--- config.mk ---
export PLATFORM = ihp-sg13g2
export DESIGN_NAME = dmem_lsu_flat
export DESIGN_NICKNAME = d
export VERILOG_FILES = /design/src/rtl/lsu_pkg.sv /design/src/rtl/rv_op_pkg.sv /design/src/rtl/dmem_lsu_if.sv /design/src/rtl/lsu_byte_lane.sv /design/src/rtl/dmem_lsu.sv /design/src/flat_wrapper.sv
export SDC_FILE = /design/constraint.sdc
export NUM_CORES = 1
export LEC_CHECK = 0
export BUFFER_PORTS_ARGS = -buffer_cell sg13g2_buf_4
export CORE_MARGIN = 20
export CORE_UTILIZATION = 30
export CTS_BUF_LIST = sg13g2_buf_16
export DETAILED_ROUTE_END_ITERATION = 8
export HOLD_SLACK_MARGIN = 0.03
export PLACE_DENSITY = 0.61
export SLEW_MARGIN = 20
export SYNTH_ARGS = -nofsm -noshare
export SYNTH_HDL_FRONTEND = slang
export SYNTH_SLANG_ARGS = --single-unit
--- constraint.sdc ---
create_clock -name clock -period 2.7 [get_ports clock]
set_input_delay 0 -clock clock [delete_from_list [all_inputs] [get_ports clock]]
set_output_delay 0 -clock clock [all_outputs]
set_load 0.01 [all_outputs]
--- src/rtl/lsu_pkg.sv ---
// Load/store unit types: FSM states, funct3 sizes, memory NOP.
package lsu_pkg;
  typedef enum logic [2:0] {
    S_IDLE,
    S_ACCESS,
    S_WRITE,
    S_RESP,
    S_ERR_RESP
  } state_t;

  localparam logic [2:0] F3_B  = 3'b000;
  localparam logic [2:0] F3_H  = 3'b001;
  localparam logic [2:0] F3_W  = 3'b010;
  localparam logic [2:0] F3_BU = 3'b100;
  localparam logic [2:0] F3_HU = 3'b101;

  localparam logic [1:0] SZ_B = 2'b00;
  localparam logic [1:0] SZ_H = 2'b01;

  localparam logic [6:0] MEM_NOP = 7'b0;
endpackage

--- src/rtl/rv_op_pkg.sv ---
// Shared RV32 major opcodes used on the data-memory port.
package rv_op_pkg;
  localparam logic [6:0] SW = 7'b0100011;
endpackage

--- src/rtl/dmem_lsu_if.sv ---
// Request/response bundle from execute and the word-indexed memory port.
interface dmem_lsu_if;
  logic        req_valid;
  logic        req_ready;
  logic        req_store;
  logic [2:0]  req_funct3;
  logic [31:0] req_addr;
  logic [31:0] req_wdata;
  logic        resp_valid;
  logic [31:0] resp_rdata;
  logic        resp_err;

  modport master (
    output req_valid, req_store, req_funct3,
    output req_addr, req_wdata,
    input  req_ready, resp_valid, resp_rdata, resp_err
  );
  modport slave (
    input  req_valid, req_store, req_funct3,
    input  req_addr, req_wdata,
    output req_ready, resp_valid, resp_rdata, resp_err
  );
endinterface

interface dmem_mem_if;
  logic [6:0]  mem_op;
  logic [31:0] mem_addr;
  logic [31:0] mem_wdata;
  logic [31:0] mem_rdata;

  modport master (
    output mem_op, mem_addr, mem_wdata,
    input  mem_rdata
  );
  modport slave (
    input  mem_op, mem_addr, mem_wdata,
    output mem_rdata
  );
endinterface

--- src/rtl/lsu_byte_lane.sv ---
// Lane select + extension for loads, byte/half merge for stores.
module lsu_byte_lane
  import lsu_pkg::*;
(
  input  logic [1:0]  lane,
  input  logic [1:0]  size,
  input  logic        sext,
  input  logic [31:0] rword,
  input  logic [15:0] sdata,
  output logic [31:0] load_val,
  output logic [31:0] merge_word
);
  logic [7:0]  b;
  logic [15:0] h;

  always_comb begin
    b = 8'h00;
    unique case (lane)
      2'd0:    b = rword[7:0];
      2'd1:    b = rword[15:8];
      2'd2:    b = rword[23:16];
      default: b = rword[31:24];
    endcase
    h = lane[1] ? rword[31:16] : rword[15:0];

    load_val   = rword;
    merge_word = rword;
    unique case (1'b1)
      size == SZ_B: begin
        load_val = {{24{sext & b[7]}}, b};
        merge_word[{lane, 3'b000} +: 8] = sdata[7:0];
      end
      size == SZ_H: begin
        load_val = {{16{sext & h[15]}}, h};
        if (lane[1]) merge_word[31:16] = sdata;
        else         merge_word[15:0]  = sdata;
      end
      default: ;
    endcase
  end
endmodule

--- src/rtl/dmem_lsu.sv ---
// Load/store unit FSM; DMEM_LSU_ALIGN_CHECK_EN turns misalignment
// into an error instead of forcing natural alignment.
module dmem_lsu
  import lsu_pkg::*;
  import rv_op_pkg::*;
#(
  parameter int MEM_WORDS = 1024
) (
  input logic        clock,
  input logic        reset,
  dmem_lsu_if.slave  rq,
  dmem_mem_if.master mi
);
  state_t      state;
  logic        store_q;
  logic [2:0]  f3_q;
  logic [31:0] addr_q;
  logic [31:0] wdata_q;
  logic [31:0] merge_q;
  logic        resp_valid_q;
  logic        resp_err_q;
  logic [31:0] resp_rdata_q;

  logic        f3_ok;
  logic        range_err;
  logic        acc_err;
  logic [31:0] addr_al;
  logic [31:0] load_val;
  logic [31:0] merge_word;
`ifdef DMEM_LSU_ALIGN_CHECK_EN
  logic        misal;
`endif

  always_comb begin
    f3_ok = 1'b0;
    unique case (rq.req_funct3)
      F3_B, F3_H, F3_W: f3_ok = 1'b1;
      F3_BU, F3_HU:     f3_ok = !rq.req_store;
      default:          f3_ok = 1'b0;
    endcase
    range_err = {2'b00, rq.req_addr[31:2]} >= 32'(MEM_WORDS);
    addr_al   = rq.req_addr;
`ifdef DMEM_LSU_ALIGN_CHECK_EN
    misal = (rq.req_funct3[1:0] == 2'b01 && rq.req_addr[0])
         || (rq.req_funct3[1:0] == 2'b10 && rq.req_addr[1:0] != 2'b00);
    acc_err = !f3_ok || range_err || misal;
`else
    if (rq.req_funct3[1:0] == 2'b01)      addr_al[0]   = 1'b0;
    else if (rq.req_funct3[1:0] == 2'b10) addr_al[1:0] = 2'b00;
    acc_err = !f3_ok || range_err;
`endif
  end

  lsu_byte_lane u_lane (
    .lane       (addr_q[1:0]),
    .size       (f3_q[1:0]),
    .sext       (!f3_q[2]),
    .rword      (mi.mem_rdata),
    .sdata      (wdata_q[15:0]),
    .load_val   (load_val),
    .merge_word (merge_word)
  );

  always_ff @(posedge clock or posedge reset) begin
    if (reset) begin
      state        <= S_IDLE;
      store_q      <= 1'b0;
      f3_q         <= 3'b000;
      addr_q       <= '0;
      wdata_q      <= '0;
      merge_q      <= '0;
      resp_valid_q <= 1'b0;
      resp_err_q   <= 1'b0;
      resp_rdata_q <= '0;
    end else begin
      resp_valid_q <= 1'b0;
      resp_err_q   <= 1'b0;
      resp_rdata_q <= '0;
      unique case (state)
        S_IDLE: begin
          if (rq.req_valid) begin
            store_q <= rq.req_store;
            f3_q    <= rq.req_funct3;
            addr_q  <= addr_al;
            wdata_q <= rq.req_wdata;
            if (acc_err) begin
              resp_valid_q <= 1'b1;
              resp_err_q   <= 1'b1;
              state        <= S_ERR_RESP;
            end else begin
              state <= S_ACCESS;
            end
          end
        end
        S_ACCESS: begin
          if (!store_q) begin
            resp_rdata_q <= load_val;
            resp_valid_q <= 1'b1;
            state        <= S_RESP;
          end else if (f3_q == F3_W) begin
            resp_valid_q <= 1'b1;
            state        <= S_RESP;
          end else begin
            merge_q <= merge_word;
            state   <= S_WRITE;
          end
        end
        S_WRITE: begin
          resp_valid_q <= 1'b1;
          state        <= S_RESP;
        end
        default: state <= S_IDLE;
      endcase
    end
  end

  // Op depends on state so reset kills a write in the same cycle.
  assign mi.mem_op = (state == S_WRITE
                   || (state == S_ACCESS && store_q && f3_q == F3_W))
                   ? SW : MEM_NOP;
  assign mi.mem_addr  = {2'b00, addr_q[31:2]};
  assign mi.mem_wdata = (state == S_WRITE) ? merge_q : wdata_q;

  assign rq.req_ready  = (state == S_IDLE);
  assign rq.resp_valid = resp_valid_q;
  assign rq.resp_err   = resp_err_q;
  assign rq.resp_rdata = resp_rdata_q;
endmodule
--- src/flat_wrapper.sv ---
// flat-port wrapper written by rule: the top's interface ports become plain ports
module dmem_lsu_flat import lsu_pkg::*; import rv_op_pkg::*;
#(
  parameter int MEM_WORDS = 1024
)
  (clock, reset, rq_req_valid, rq_req_store, rq_req_funct3, rq_req_addr, rq_req_wdata, rq_req_ready, rq_resp_valid, rq_resp_rdata, rq_resp_err, mi_mem_op, mi_mem_addr, mi_mem_wdata, mi_mem_rdata);
  dmem_lsu_if rq_i ();
  dmem_mem_if mi_i ();
  input logic clock;
  input logic reset;
  input wire logic [$bits(rq_i.req_valid)-1:0] rq_req_valid;
  input wire logic [$bits(rq_i.req_store)-1:0] rq_req_store;
  input wire logic [$bits(rq_i.req_funct3)-1:0] rq_req_funct3;
  input wire logic [$bits(rq_i.req_addr)-1:0] rq_req_addr;
  input wire logic [$bits(rq_i.req_wdata)-1:0] rq_req_wdata;
  output wire logic [$bits(rq_i.req_ready)-1:0] rq_req_ready;
  output wire logic [$bits(rq_i.resp_valid)-1:0] rq_resp_valid;
  output wire logic [$bits(rq_i.resp_rdata)-1:0] rq_resp_rdata;
  output wire logic [$bits(rq_i.resp_err)-1:0] rq_resp_err;
  output wire logic [$bits(mi_i.mem_op)-1:0] mi_mem_op;
  output wire logic [$bits(mi_i.mem_addr)-1:0] mi_mem_addr;
  output wire logic [$bits(mi_i.mem_wdata)-1:0] mi_mem_wdata;
  input wire logic [$bits(mi_i.mem_rdata)-1:0] mi_mem_rdata;
  assign rq_i.req_valid = rq_req_valid;
  assign rq_i.req_store = rq_req_store;
  assign rq_i.req_funct3 = rq_req_funct3;
  assign rq_i.req_addr = rq_req_addr;
  assign rq_i.req_wdata = rq_req_wdata;
  assign rq_req_ready = rq_i.req_ready;
  assign rq_resp_valid = rq_i.resp_valid;
  assign rq_resp_rdata = rq_i.resp_rdata;
  assign rq_resp_err = rq_i.resp_err;
  assign mi_mem_op = mi_i.mem_op;
  assign mi_mem_addr = mi_i.mem_addr;
  assign mi_mem_wdata = mi_i.mem_wdata;
  assign mi_i.mem_rdata = mi_mem_rdata;
  dmem_lsu #(.MEM_WORDS(MEM_WORDS)) u_core (.clock(clock), .reset(reset), .rq(rq_i), .mi(mi_i));
endmodule
; ---- After elaboration in Yosys (flattened, before gate mapping)
; Index checks and enable logic that the tools add are counted.
; W data, S select, Z words.
[word_totals]
reg_bits = 137
input_bits = 103
out_inout_bits = 106
[classes]
add_sub_neg = 1
order_cmp = 1
eq_ne = 13
shift = 2
n_mux = 26
n_bitwise = 3
reduce_logical = 15
[op_table]
columns = operator, n
row1 = $pmux W32 S2, 2
row2 = $mux W32, 3
row3 = $mux W16, 3
row4 = $bwmux W32, 1
row5 = $shift A8 B7 Y32 const A, 1
row6 = $shiftx A8 B7 Y32, 1
row7 = $ge A30 B11 Y1 const B, 1
row8 = $pmux W8 S3, 1
row9 = $eq A3 B2 Y1 const B, 3
row10 = $mux W3, 3
row11 = $pmux W3 S3, 1
row12 = $mux W1, 8
row13 = $neg A5 Y7, 1
row14 = $eq A2 B1 Y1 const B, 3
row15 = $eq A3 B1 Y1 const B, 2
row16 = $eq A3 B3 Y1 const B, 2
row17 = $logic_not A3 Y1, 2
row18 = $mux W6, 1
row19 = $eq A2 B2 Y1 const B, 2
row20 = $logic_not A2 Y1, 2
row21 = $logic_not A1 Y1, 3
row22 = $pmux W1 S3, 1
row23 = $reduce_and A3 Y1, 1
row24 = $reduce_or A3 Y1, 1
row25 = 9 further kinds, 12

; ---- Logic depth before layout (Yosys ltp)
; Gate-level depths: netlist (run 1).
[logic_depth]
ltp_word = 8
depth_mapped = 7
ltp_nobuf = 4

; ---- By module
; Synthesis (run 1) repeated with hierarchy kept, for this count alone.
[hier_totals]
hier_cells = 642
area_unflattened_um2 = 13373.1
[modules_own_cells]
columns = module, n_inst, cells_each, area_per_inst_um2, seq_area_each_um2
row1 = dmem_lsu, 1, 397, 10639.6, 6711.5
row2 = lsu_byte_lane, 1, 245, 2733.5, 0.0

; ---- Worst setup path after synthesis (run 1)
; No wires, ideal clock.
[synth_timing]
path_type = register to register
startpoint = reg u_core.f3_q[0]
endpoint = reg u_core.merge_q[25]
setup_ns = 0.122
arrival_time_ns = 1.014
setup_slack_ns = 1.564
path_stages_with_launch = 7
synth_period_minus_slack_ns = 1.136
cell_sequence = dfrbpq_1 > buf_16 > nand2b_2 > o21ai_1 > nor3_2 > buf_8 > mux2_1
[synth_between]
elab_chain_len = 3
elab_cells_between_ends = 6
classes_between = 2 x eq/ne / 1 x mux / 1 x bitwise / 2 x reduce/logical
[synth_rtl]
columns = element, line
row1 = from (decl), dmem_lsu.sv:16  ; logic [2:0] f3_q;
row2 = from (signal assigned), dmem_lsu.sv:83  ; f3_q <= rq.req_funct3;
row3 = $eq A3 B2 Y1, dmem_lsu.sv:100  ; end else if (f3_q == F3_W) begin
row4 = $not A1 Y1 (no source line), -
row5 = $reduce_and A3 Y1 (no source line), -
row6 = to (signal assigned), dmem_lsu.sv:104  ; merge_q <= merge_word;
row7 = to (decl), dmem_lsu.sv:19  ; logic [31:0] merge_q;
; Parallel ways exist; a longest one is shown, timed or not.
; A chain may end at the register's enable or synchronous reset.

; ---- Worst setup path in the final report (run 1)
[layout_timing]
startpoint = reg u_core.addr_q[1]
endpoint = reg u_core.resp_rdata_q[3], in the netlist u_core.rq.resp_rdata[3]
[layout_between]
elab_chain_len = 5
elab_cells_between_ends = 8
classes_between = 2 x eq/ne / 5 x mux / 1 x reduce/logical
[layout_rtl]
columns = element, line
row1 = from (decl), dmem_lsu.sv:17  ; logic [31:0] addr_q;
row2 = from (signal assigned), dmem_lsu.sv:84  ; addr_q <= addr_al;
row3 = $eq A2 B2 Y1 (tied with other cells), lsu_byte_lane.sv:18  ; unique case (lane)
row4 = $pmux W8 S3, lsu_byte_lane.sv:18
row5 = $pmux W32 S2 *, lsu_byte_lane.sv:28  ; unique case (1'b1)
row6 = $mux W32 *, dmem_lsu.sv:96  ; if (!store_q) begin
row7 = $mux W32 *, dmem_lsu.sv:79  ; unique case (state)
row8 = to (signal assigned), dmem_lsu.sv:97  ; resp_rdata_q <= load_val;
row9 = to (decl), dmem_lsu.sv:22  ; logic [31:0] resp_rdata_q;
; Mark *: on every way between the ends. The rest lies on a longest branch, timed or not.

==> summary.md, run 1 <==
The run finished, with violations left. The final reports fail on fanout limit. In this run the remaining antenna-violating nets after routing total 0.

Clock skew on the completed layout was measured at 14.63 ps. For the worst path arrival time, the log shows 2010 ps. The tree is rooted in a sg13g2_buf_16. The library cell used most frequently in the layout, excluding fill and tap cells, is sg13g2_buf_4. The core region is 39820 um2. Dividing the detail-routed wire length by the instance count gives 33.95 um. The setup path with the least slack is of type reg2reg.

The total negative slack for setup checks was 0 ps. Synthesis inferred 137 register bits. The starting utilization of the core area is 0.3102, and the number of fillers in the final layout is 2158. For the worst relative slew slack, the log shows 0.8469. The achievable frequency is 543.6 MHz.

The worst hold path belongs to the class in2async. The logs give 2870 ps for the worst path required time and 4 for the iteration count of the initial detailed-routing pass. The H-tree was split into 5 levels. The tools report the routability-driven placement congestion ratio as 0.5799. The number of I/O port buffers is 202. OpenSTA, run right after detailed placement, puts the worst setup slack at 1136 ps. The total buffers and inverters traversed by the critical path was 3; the number of ports placed on the die boundary was 209.

The share of final-layout standard cells stronger than drive strength 1 is 0.2682. The tools report the number of failing hold endpoints at the final stage as 0. The part of the cycle the worst path needs came out at 0.6814. In the post-route analysis, the smallest setup slack over all paths is 860.3 ps. The number of cells on the critical path is 7, and the initial antenna violation count is 0. The worst hold margin is 107.7 ps. The cell with the largest stage delay on the worst path was sg13g2_dlygate4sd3_1. The signal on the critical path passes through buf_1, nor2b_1, buf_1, and2_1, a22oi_1, a21oi_1, dlygate4sd3_1. The library cells used most frequently in the layout, excluding fill and tap cells, are sg13g2_buf_4 (203), sg13g2_mux2_1 (150), sg13g2_dfrbpq_1 (137). Relative to the synthesized area, the layout overhead comes to 54.76%. The synthesized area per cell came out at 20.59 um2.

For the pin with the worst max-slew slack, the measured transition is 384.0 ps. After synthesis, the netlist uses 30 different library cells. The flow inserted 0 tap cells. The tools report the largest net degree at the start of global routing as 17. TritonCTS built the clock tree. Detailed placement finished with a half-perimeter wire length of 25270 um. On the worst path, the slowest cell contributes a delay of 400 ps.

The clock passes through at most 3 buffers. For this block, the routed nets add up to 32660 um of wire. After detailed routing, the number of remaining DRC violations is 0. The logs give 0.5434 for the sequential element share of the synthesized area and 0 for the count of antenna diodes in the layout. The run gives 1500 nW as the total leakage power. For the number of warning messages in the yosys log, the log shows 1. By instance count, the cell type seen most on the critical path is sg13g2_buf_1. The run gives 0 as the total count of max-transition violations in the final report.

After technology mapping, the gate count stands at 600. Dividing the detail-routed via count by the number of cells gives 5.782. The area of the die was 59010 um2; the highest net fanout along the worst path was 7.

Setup repair after global routing left no endpoint under its margin. The run gives 6711 um2 as the total area of sequential cells. The tools report the utilization of the core after routing as 0.4801. Row generation in the floorplan step produced 52 rows.

The post-cts hold buffer count is 108. The run gives 12350 um2 as the synthesized cell area. The max-fanout violation count is 1. The number of global-route vias before repair came out at 6076. The kind of cell with the highest combined delay along the critical path is buffers and inverters.

The post-route minimum period came out at 1840 ps. The tools report the startpoint class of the critical path as a flip-flop. The total grt overflow is 0, and the later-pin clock latency in the skew report is 290 ps. The run gives 0 as the final count of negative-setup-slack endpoints. The number of nets in the finished design was 1058. After clock tree synthesis, the clock-pin slew on the worst setup and hold paths is 20 ps. After the first detailed-routing iteration, the DRC count stood at 182. IR analysis of the VDD net gives a maximum drop of 0.006698 V. Global-route usage over all layers: 0.07222. The tool flagged a number of max-cap violations equal to 0. Summing all multi-input logic gate instances after layout gives 4781 um2. The via count came out at 5562. The number of setup buffers added after CTS is 0.

The tree built by TritonCTS fans out to 137 sinks. The number of clock buffers inserted by TritonCTS was 49. The horizontal die dimension is 242.9 um.

For this design the ratio of total power to cell area is 389.9 nW/um2. Counting cells, the worst reg-to-reg path comes to 7. Post-CTS repair changed the size of 0 cells.

The kind of end point of the critical path was a flip-flop. Measured along the y axis, the die boundary spans 242.9 um. The first global-routing pass estimated 46970 um of wire.
==> Yosys cell counts <==
library cell | count | share of area
sg13g2_buf_16 | 1 | 0.0037
sg13g2_or2_1 | 3 | 0.0022
sg13g2_a21oi_1 | 35 | 0.026
sg13g2_buf_1 | 58 | 0.034
sg13g2_nor2_1 | 9 | 0.0053
sg13g2_nand3b_1 | 3 | 0.0031
sg13g2_nor3_2 | 1 | 0.0013
sg13g2_buf_4 | 9 | 0.011
sg13g2_a221oi_1 | 2 | 0.0024
sg13g2_nand3_1 | 32 | 0.024
sg13g2_inv_1 | 9 | 0.0040
sg13g2_nor3_1 | 3 | 0.0022
sg13g2_nand2b_1 | 7 | 0.0051
sg13g2_nor2_2 | 2 | 0.0018
sg13g2_a22oi_1 | 14 | 0.012
sg13g2_a21o_1 | 12 | 0.012
sg13g2_dfrbpq_1 | 137 | 0.54
sg13g2_or4_1 | 2 | 0.0024
sg13g2_o21ai_1 | 24 | 0.018
sg13g2_xnor2_1 | 1 | 0.0012
sg13g2_buf_2 | 15 | 0.011
sg13g2_nor4_1 | 6 | 0.0053
sg13g2_nand2b_2 | 1 | 0.0012
sg13g2_tielo | 1 | 0.00059
sg13g2_nor2b_1 | 10 | 0.0073
sg13g2_nand4_1 | 16 | 0.014
sg13g2_buf_8 | 3 | 0.0057
sg13g2_mux2_1 | 150 | 0.22
sg13g2_and2_1 | 3 | 0.0022
sg13g2_nand2_1 | 31 | 0.018
==> per-stage QoR <==
stage,cells,instance area [um2],power (mW)
global placement,795,15070,3.845
global route,962,19120,7.667
CTS,961,19100,7.476
floorplan,605,12390,3.503
finish,962,19120,7.454
detailed placement,795,15070,3.852
==> logic make-up after synthesis <==
| kind of cell | count (synthesis) | synth area share |
|---|---|---|
| xor+xnor | 1 | 0.001175 |
| compound gates | 87 | 0.07032 |
| mux | 150 | 0.2203 |
| simple gates | 129 | 0.09519 |
| flops | 137 | 0.5434 |
| other cells | 1 | 0.0005876 |
| buf+inv | 95 | 0.06904 |
==> where the power goes <==
group	internal [mW]	switching (mW)	total, mW
clock network	2.63	0.887	3.52
logic	0.528	0.390	0.918
registers	2.93	0.0889	3.01
total	6.09	1.37	7.45
==> sequential cells by signal, summed over array words and instances, names as in the netlist <==
register              flops
u_core.store_q            1
u_core.rq.resp_err        1
u_core.addr_q            32
u_core.rq.resp_valid      1
u_core.wdata_q           32
u_core.state              3
u_core.merge_q           32
u_core.f3_q               3
u_core.rq.resp_rdata     32
==> layer usage <==
metal   GRT usage  share of wire  routed length [um]
Metal4  0.0002222          0.012                 408
Metal5          0         0.0018                  60
Metal2     0.1717           0.51               16770
Metal3     0.1219           0.47               15420
==> worst paths after layout <==
check,startpoint,end,slack [ps]
setup / recovery,u_core.addr_q[1],u_core.rq.resp_rdata[3],860
hold / removal,reset,u_core.wdata_q[25],110
setup reg to reg,u_core.addr_q[1],u_core.rq.resp_rdata[3],860
hold reg to reg,u_core.merge_q[10],u_core.merge_q[10],310
max in group asynchronous,reset,u_core.addr_q[23],1790
min in group clock,rq_req_wdata[26],u_core.wdata_q[26],290
==> layout make-up <==
type                            instances  share of cell area
Inverter                                9            0.002563
Timing Repair Buffer                  385              0.2752
Clock inverter                          9            0.002563
Clock buffer                           49              0.1163
Multi-Input combinational cell        367              0.2501
Tie cell                                6            0.002278
Sequential cell                       137              0.3511
Note: power is estimated with default switching activity, not from simulation.
==> inputs of run 2 (changes only) <==
PLACE_DENSITY = 0.59   (was 0.61)
clock period = 1.83 ns   (was 2.7 ns; I/O delays follow)
==> summary.md, run 2 (synthesized netlist as in run 1, its figures left out) <==
The tools report the worst path setup slack after routing as 145.6 ps (was 860.3 ps). The number of design-rule violations left by the first detailed-router iteration was 273 (was 182); the total power per unit cell area was 572.8 nW/um2 (was 389.9 nW/um2). Most common cell after layout, fill and taps aside: sg13g2_buf_4 (unchanged).

The biggest cell delay along the critical path was 390 ps (was 400 ps); the number of cells after detailed placement was 796 (was 795). Post-DP HPWL: 25380 um (was 25270 um). The run gives 0.404 (about the same) as the sequential cell fraction of total power.

Design internal power: 8.992 mW (was 6.087 mW). TritonCTS built the clock tree. Utilization of the core after routing: 0.4827 (was 0.4801).

Setup repair after global routing left no endpoint under its margin. The clock tree root driver cell was sg13g2_buf_16 (unchanged). For the count of clock tree sinks, the log shows 137 (unchanged). The post-route minimum period works out to 1684 ps (was 1840 ps). For the routability-driven placement congestion ratio, the log shows 0.5851 (was 0.5799). The worst hold margin is 272.1 ps (was 107.7 ps), and the iteration count of the initial detailed-routing pass is 4 (unchanged).

The tools report the number of buffers added for setup after CTS as 0 (unchanged). The run gives 0.07346 (was 0.07222) as the global-route usage over all layers. The number of well taps was 0 (unchanged).

Actual transition at the worst max-transition pin: 385.2 ps (was 384.0 ps). The run finished, with violations left. The average vias per placed instance was 5.769 (was 5.782). The logs give 0.472 (about the same) for the clock power share and 52 (unchanged) for the count of standard-cell rows. The number of nets in the finished design is 1059 (was 1058), and the worst IR drop on VDD is 0.01297 V (was 0.006698 V). The area after detailed placement is 15160 um2 (was 15070 um2). Violated checks: fanout limit (unchanged).

For the later-pin clock latency in the skew report, the log shows 290 ps (about the same). The largest net degree at the start of global routing is 17 (unchanged), and the initial antenna violation count is 0 (unchanged). The post-detailed-route count of antenna-violating nets was 0 (unchanged); the net load switching power was 2.017 mW (was 1.366 mW).

The total buffers and inverters traversed by the critical path works out to 4 (was 3). The critical path class was reg2reg (unchanged). Switching portion of total power: 0.1832 (was 0.1833). The startpoint class of the critical path was a flip-flop (unchanged). Cell repeated most along the worst path: sg13g2_buf_1 (unchanged). The achievable frequency was 593.7 MHz (was 543.6 MHz). The kind of cell adding the most delay to the critical path was buffers and inverters (unchanged). The number of fillers in the final layout is 2150 (was 2158), and the number of clock buffers inserted by TritonCTS is 49 (unchanged). The total leakage power is 1503 nW (was 1500 nW), and the worst relative slew slack is 0.8464 (was 0.8469). The share of final-layout standard cells stronger than drive strength 1 is 0.2866 (was 0.2682). The logs give 0.3102 (unchanged) for the starting utilization of the core area and 209 (unchanged) for the number of ports placed on the die boundary.

The logs give 0 (unchanged) for the max-cap check violation count and 5556 (was 5562) for the via count. For the fraction of power consumed by combinational cells, the log shows 0.124 (was 0.123). Kind of end point of the critical path: a flip-flop (unchanged). The horizontal die dimension was 242.9 um (unchanged); the wire length of the first global-routing pass was 47970 um (was 46970 um). The remaining routing DRC violations is 0 (unchanged), and the count of antenna diodes in the layout is 0 (unchanged). The run gives 6711 um2 (unchanged) as the total area of sequential cells.

The worst path required time was 2000 ps (was 2870 ps). Worst hold path class: reg2reg (was in2async). Worst setup slack after placement: 473.2 ps (was 1136 ps). The highest net fanout along the worst path works out to 8 (was 7). The area of the die came out at 59010 um2 (unchanged).

The number of I/O port buffers is 202 (unchanged). The run gives 4.263 ps (was 14.63 ps) as the worst-case clock skew. The chip height was 242.9 um (unchanged). Commonest non-fill, non-tap cells in the layout: sg13g2_buf_4 (206), sg13g2_mux2_1 (150), sg13g2_dfrbpq_1 (137) (was sg13g2_buf_4 (203), sg13g2_mux2_1 (150), sg13g2_dfrbpq_1 (137)). The final standard cell area without fillers is 19220 um2 (was 19120 um2). The core region area came out at 39820 um2 (unchanged).

For the number of failing hold endpoints at the final stage, the log shows 0 (unchanged). The area overhead of the layout relative to synthesis is 55.60% (was 54.76%), and the worst path arrival time is 1850 ps (was 2010 ps). Cell with the largest stage delay on the worst path: sg13g2_dlygate4sd3_1 (unchanged). For the number of global-route vias before repair, the log shows 6182 (was 6076). The area of combinational cells with multiple inputs was 4786 um2 (was 4781 um2); the maximum clock insertion buffer count was 3 (unchanged).

The max-fanout violation count is 1 (unchanged), and the clock transition at the registers of the reported paths is 20 ps (about the same). For the routed wire length, the log shows 33060 um (was 32660 um). The total grt overflow is 0 (unchanged). The logs give 5 (unchanged) for the H-tree level count and 11.01 mW (was 7.454 mW) for the total power. The total count of max-transition violations in the final report was 0 (unchanged); the routed wire length per instance was 34.33 um (was 33.95 um). The final count of negative-setup-slack endpoints was 0 (unchanged); the total negative slack for setup checks was 0 ps (unchanged).

Cell-by-cell trace of the critical path: buf_1, nor2b_1, buf_1, buf_2, and2_1, a22oi_1, a21oi_1, dlygate4sd3_1 (was buf_1, nor2b_1, buf_1, and2_1, a22oi_1, a21oi_1, dlygate4sd3_1). The part of the cycle the worst path needs is 0.9205 (was 0.6814), and the post-layout instance count excluding filler cells is 963 (was 962).
run 2: power groups by stage:
stage / sequential, mW / combinational, mW / clock, mW
detailed placement: 4.47 / 1.22 / 0
global route: 4.47 / 1.48 / 5.38
finish: 4.45 / 1.37 / 5.20
floorplan: 4.41 / 0.736 / 0
global placement: 4.47 / 1.22 / 0
CTS: 4.45 / 1.37 / 5.24
run 2: worst paths after layout:
kind,cells after the start,slack (ps),start,end
min reg2reg,1,270,u_core.state[2],u_core.state[1]
max reg2reg,8,150,u_core.f3_q[1],u_core.rq.resp_rdata[4]
max,8,150,u_core.f3_q[1],u_core.rq.resp_rdata[4]
min,1,270,u_core.state[2],u_core.state[1]
max in group asynchronous,5,820,reset,u_core.merge_q[25]
min in group asynchronous,3,410,reset,u_core.wdata_q[7]
run 2: cell type report:
cell class	count	share of cell area
clock buffers	49	0.1156
multi-input cells	367	0.2490
repair buffers	386	0.2787
inverters	9	0.002643
clock inverters	9	0.002549
tie cells	6	0.002266
flip-flops and latches	137	0.3492
run 2: what timing repair did:
item,4_1_cts,5_1_grt
resized for setup,0,2
hold buffers,109,0
setup endpoints to repair,0,6
endpoints found under the hold margin,122,0
run 2: metal layers:
metal / GRT usage / wire length, um / up-vias
Metal2: 0.1734 / 17170 / 2558
Metal5: 0 / 0 / -
Metal4: 0 / 300 / 0
Metal1: - / - / 2924
Metal3: 0.1252 / 15580 / 74
==> inputs of run 3 (changes only) <==
BUFFER_PORTS_ARGS = -buffer_cell sg13g2_buf_2   (was -buffer_cell sg13g2_buf_4)
CORE_UTILIZATION = 53   (was 30)
PLACE_DENSITY = 0.9   (was 0.59)
==> summary.md, run 3 (synthesized netlist as in run 1, its figures left out) <==
The flow ran to the end, but the final reports show violations. Violated checks: fanout limit (unchanged). The total power per unit cell area works out to 610.1 nW/um2 (was 572.8 nW/um2).

For the number of buffers added for setup after CTS, the log shows 0 (unchanged). The clock tree root driver cell was sg13g2_buf_16 (unchanged). The tools report the remaining routing DRC violations as 0 (unchanged). The run gives 0.1343 (was 0.07346) as the global-route usage over all layers.

The routed wire length per instance is 39.50 um (was 34.33 um). Worst setup path startpoint: u_core.addr_q[1] (was u_core.f3_q[1]). The run gives 49 (unchanged) as the number of clock buffers inserted by TritonCTS. Startpoint class of the critical path: a flip-flop (unchanged). The cell repeated most along the worst path was sg13g2_buf_1 (unchanged). Part of the cycle the worst path needs: 0.9802 (was 0.9205). Cell-by-cell trace of the critical path: buf_1, buf_1, buf_1, nor2b_1, a21o_1, a22oi_1, a21oi_1, dlygate4sd3_1 (was buf_1, nor2b_1, buf_1, buf_2, and2_1, a22oi_1, a21oi_1, dlygate4sd3_1).

For the area of the die, the log shows 37120 um2 (was 59010 um2). The routed wire length came out at 38200 um (was 33060 um). The logs give 54520 um (was 47970 um) for the wire length of the first global-routing pass and 557.5 MHz (was 593.7 MHz) for the achievable frequency.

Worst-case register-to-register setup slack: 40 ps (was 150 ps). Worst path setup slack after routing: 36.14 ps (was 145.6 ps). The worst-case clock skew is 20.55 ps (was 4.263 ps), and the global routing usage on Metal4 is 0.03018 (was 0). The H-tree level count is 5 (unchanged), and the worst relative slew slack is 0.8452 (was 0.8464). The tools report the endpoint of the worst register-to-register path as u_core.rq.resp_rdata[4] (unchanged).

The tools report the startpoint of the worst-slack reg-to-reg timing path as u_core.addr_q[1] (was u_core.f3_q[1]). The tools report the number of global-route vias before repair as 6592 (was 6182). The actual transition at the worst max-transition pin came out at 388.1 ps (was 385.2 ps).

Later-pin clock latency in the skew report: 300 ps (was 290 ps). Post-detailed-route count of antenna-violating nets: 0 (unchanged). The Metal3 track utilization from global routing was 0.1861 (was 0.1252).

The Metal2 track utilization from global routing was 0.3424 (was 0.1734); the worst path arrival time was 1960 ps (was 1850 ps). Worst IR drop on VDD: 0.01752 V (was 0.01297 V). Post-layout instance count excluding filler cells: 967 (was 963). The count of antenna diodes in the layout was 0 (unchanged).

Setup repair after global routing left no endpoint under its margin. The cell with the largest stage delay on the worst path was sg13g2_dlygate4sd3_1 (unchanged). The number of nets in the finished design is 1063 (was 1059). The busiest metal layer after global routing is Metal2 (unchanged).

The routability-driven placement congestion ratio is 0.6254 (was 0.5851). The tools report the kind of end point of the critical path as a flip-flop (unchanged). The run gives 5 (was 4) as the iteration count of the initial detailed-routing pass.

The highest net fanout along the worst path came out at 8 (unchanged). The endpoint of the most critical setup path was u_core.rq.resp_rdata[4] (unchanged). The worst hold path class was in2reg (was reg2reg).

The max-fanout violation count was 1 (unchanged). The tools report the largest net degree at the start of global routing as 17 (unchanged). The tools report the number of failing hold endpoints at the final stage as 0 (unchanged). For the worst path required time, the log shows 2000 ps (about the same). The logs give 39 (was 52) for the count of standard-cell rows and 0 (unchanged) for the total grt overflow. TritonCTS built the clock tree. The critical path class was reg2reg (unchanged). The average vias per placed instance is 6.944 (was 5.769).

The count of clock tree sinks was 137 (unchanged); the number of design-rule violations left by the first detailed-router iteration was 603 (was 273). Post-DP HPWL: 23420 um (was 25380 um). The number of ports placed on the die boundary was 209 (unchanged); the number of fillers in the final layout was 647 (was 2150).

The max-cap check violation count was 0 (unchanged). The chip height is 192.7 um (was 242.9 um). The starting utilization of the core area is 0.5507 (was 0.3102).

The biggest cell delay along the critical path works out to 400 ps (was 390 ps). The most common cell after layout, fill and taps aside is sg13g2_buf_2 (was sg13g2_buf_4). The maximum clock insertion buffer count is 3 (unchanged). The area overhead of the layout relative to synthesis was 46.28% (was 55.60%). For the core region area, the log shows 22430 um2 (was 39820 um2). Commonest non-fill, non-tap cells in the layout: sg13g2_buf_2 (206), sg13g2_mux2_1 (150), sg13g2_dfrbpq_1 (137) (was sg13g2_buf_4 (206), sg13g2_mux2_1 (150), sg13g2_dfrbpq_1 (137)). The initial antenna violation count is 0 (unchanged), and the number of I/O port buffers is 202 (unchanged). The final count of negative-setup-slack endpoints came out at 0 (unchanged). The total negative slack for setup checks is 0 ps (unchanged), and the share of final-layout standard cells stronger than drive strength 1 is 0.2709 (was 0.2866). The clock transition at the registers of the reported paths was 20 ps (about the same). The number of cells after detailed placement was 799 (was 796); the depth of the most critical reg-to-reg path was 8 (unchanged). The total count of max-transition violations in the final report is 0 (unchanged). The post-route minimum period is 1794 ps (was 1684 ps), and the via count is 6715 (was 5556). The total leakage power is 497.2 nW (was 1503 nW), and the number of well taps is 0 (unchanged). The horizontal die dimension is 192.7 um (was 242.9 um). The worst setup slack after placement came out at 396.5 ps (was 473.2 ps).
run 3: cell types whose count changed in the layout (fill, tap and decap cells not counted):
cell	delta
sg13g2_buf_8	-3
sg13g2_buf_4	-206
sg13g2_nor2_2	+1
sg13g2_nor2_1	-1
sg13g2_dlygate4sd3_1	+1
sg13g2_buf_2	+194
sg13g2_buf_1	+18
run 3: timing repair:
item                                    CTS  global route
endpoints found under the setup margin    0             6
hold endpoints to repair                110             2
hold buffers                            109             1
gates resized for setup                   0             4
run 3: critical path: cells and delay by family (launching register included):
kind	cells	cell delay [ps]
buffers and inverters	4	1020
AO/OA/AOI/OAI	3	330
AND/OR/NAND/NOR	1	80
flip-flops	1	250
run 3: power by group:
| group | internal (mW) | switching [mW] |
|---|---|---|
| combinational | 0.651 | 0.633 |
| sequential | 4.32 | 0.140 |
| clock | 3.89 | 1.40 |
| total | 8.85 | 2.17 |
run 3: cell type report:
class	count	area, um2	share of cell area
tie	6	43.55	0.002410
multi-input combinational	367	4790	0.2651
inverter	9	50.80	0.002812
clock buffer	49	2223	0.1230
timing repair buffer	390	4202	0.2326
clock inverter	9	48.99	0.002711
sequential	137	6711	0.3714
run 3: stage by stage:
step,total power [mW],utilization,hold WS [ps],instance area (um2)
floorplan,5.151,-,105.1,12390
global placement,5.476,0.6236,174.5,13990
detailed placement,5.531,0.6236,182.6,13990
CTS,10.89,0.8043,32.16,18040
global route,11.27,0.8055,188.3,18070
finish,11.03,0.8055,261.4,18070
run 3: metal layers:
layer / vias up / wire length (um)
Metal1: 2927 / -
Metal2: 3229 / 18200
Metal3: 541 / 15410
Metal4: 18 / 4528
Metal5: - / 61
run 3: how the worst min path moves through the flow:
stage / start / to / slack (ps) / cells after the start
finish: rq_req_wdata[0] / u_core.wdata_q[0] / 260 / 3
global route: rq_req_wdata[4] / u_core.wdata_q[4] / 190 / 3
CTS: mi_mem_rdata[6] / u_core.merge_q[6] / 30 / 3
detailed placement: rq_req_addr[0] / u_core.addr_q[0] / 180 / 3
global placement: rq_req_addr[0] / u_core.addr_q[0] / 170 / 3
floorplan: rq_req_addr[0] / u_core.addr_q[0] / 110 / 2
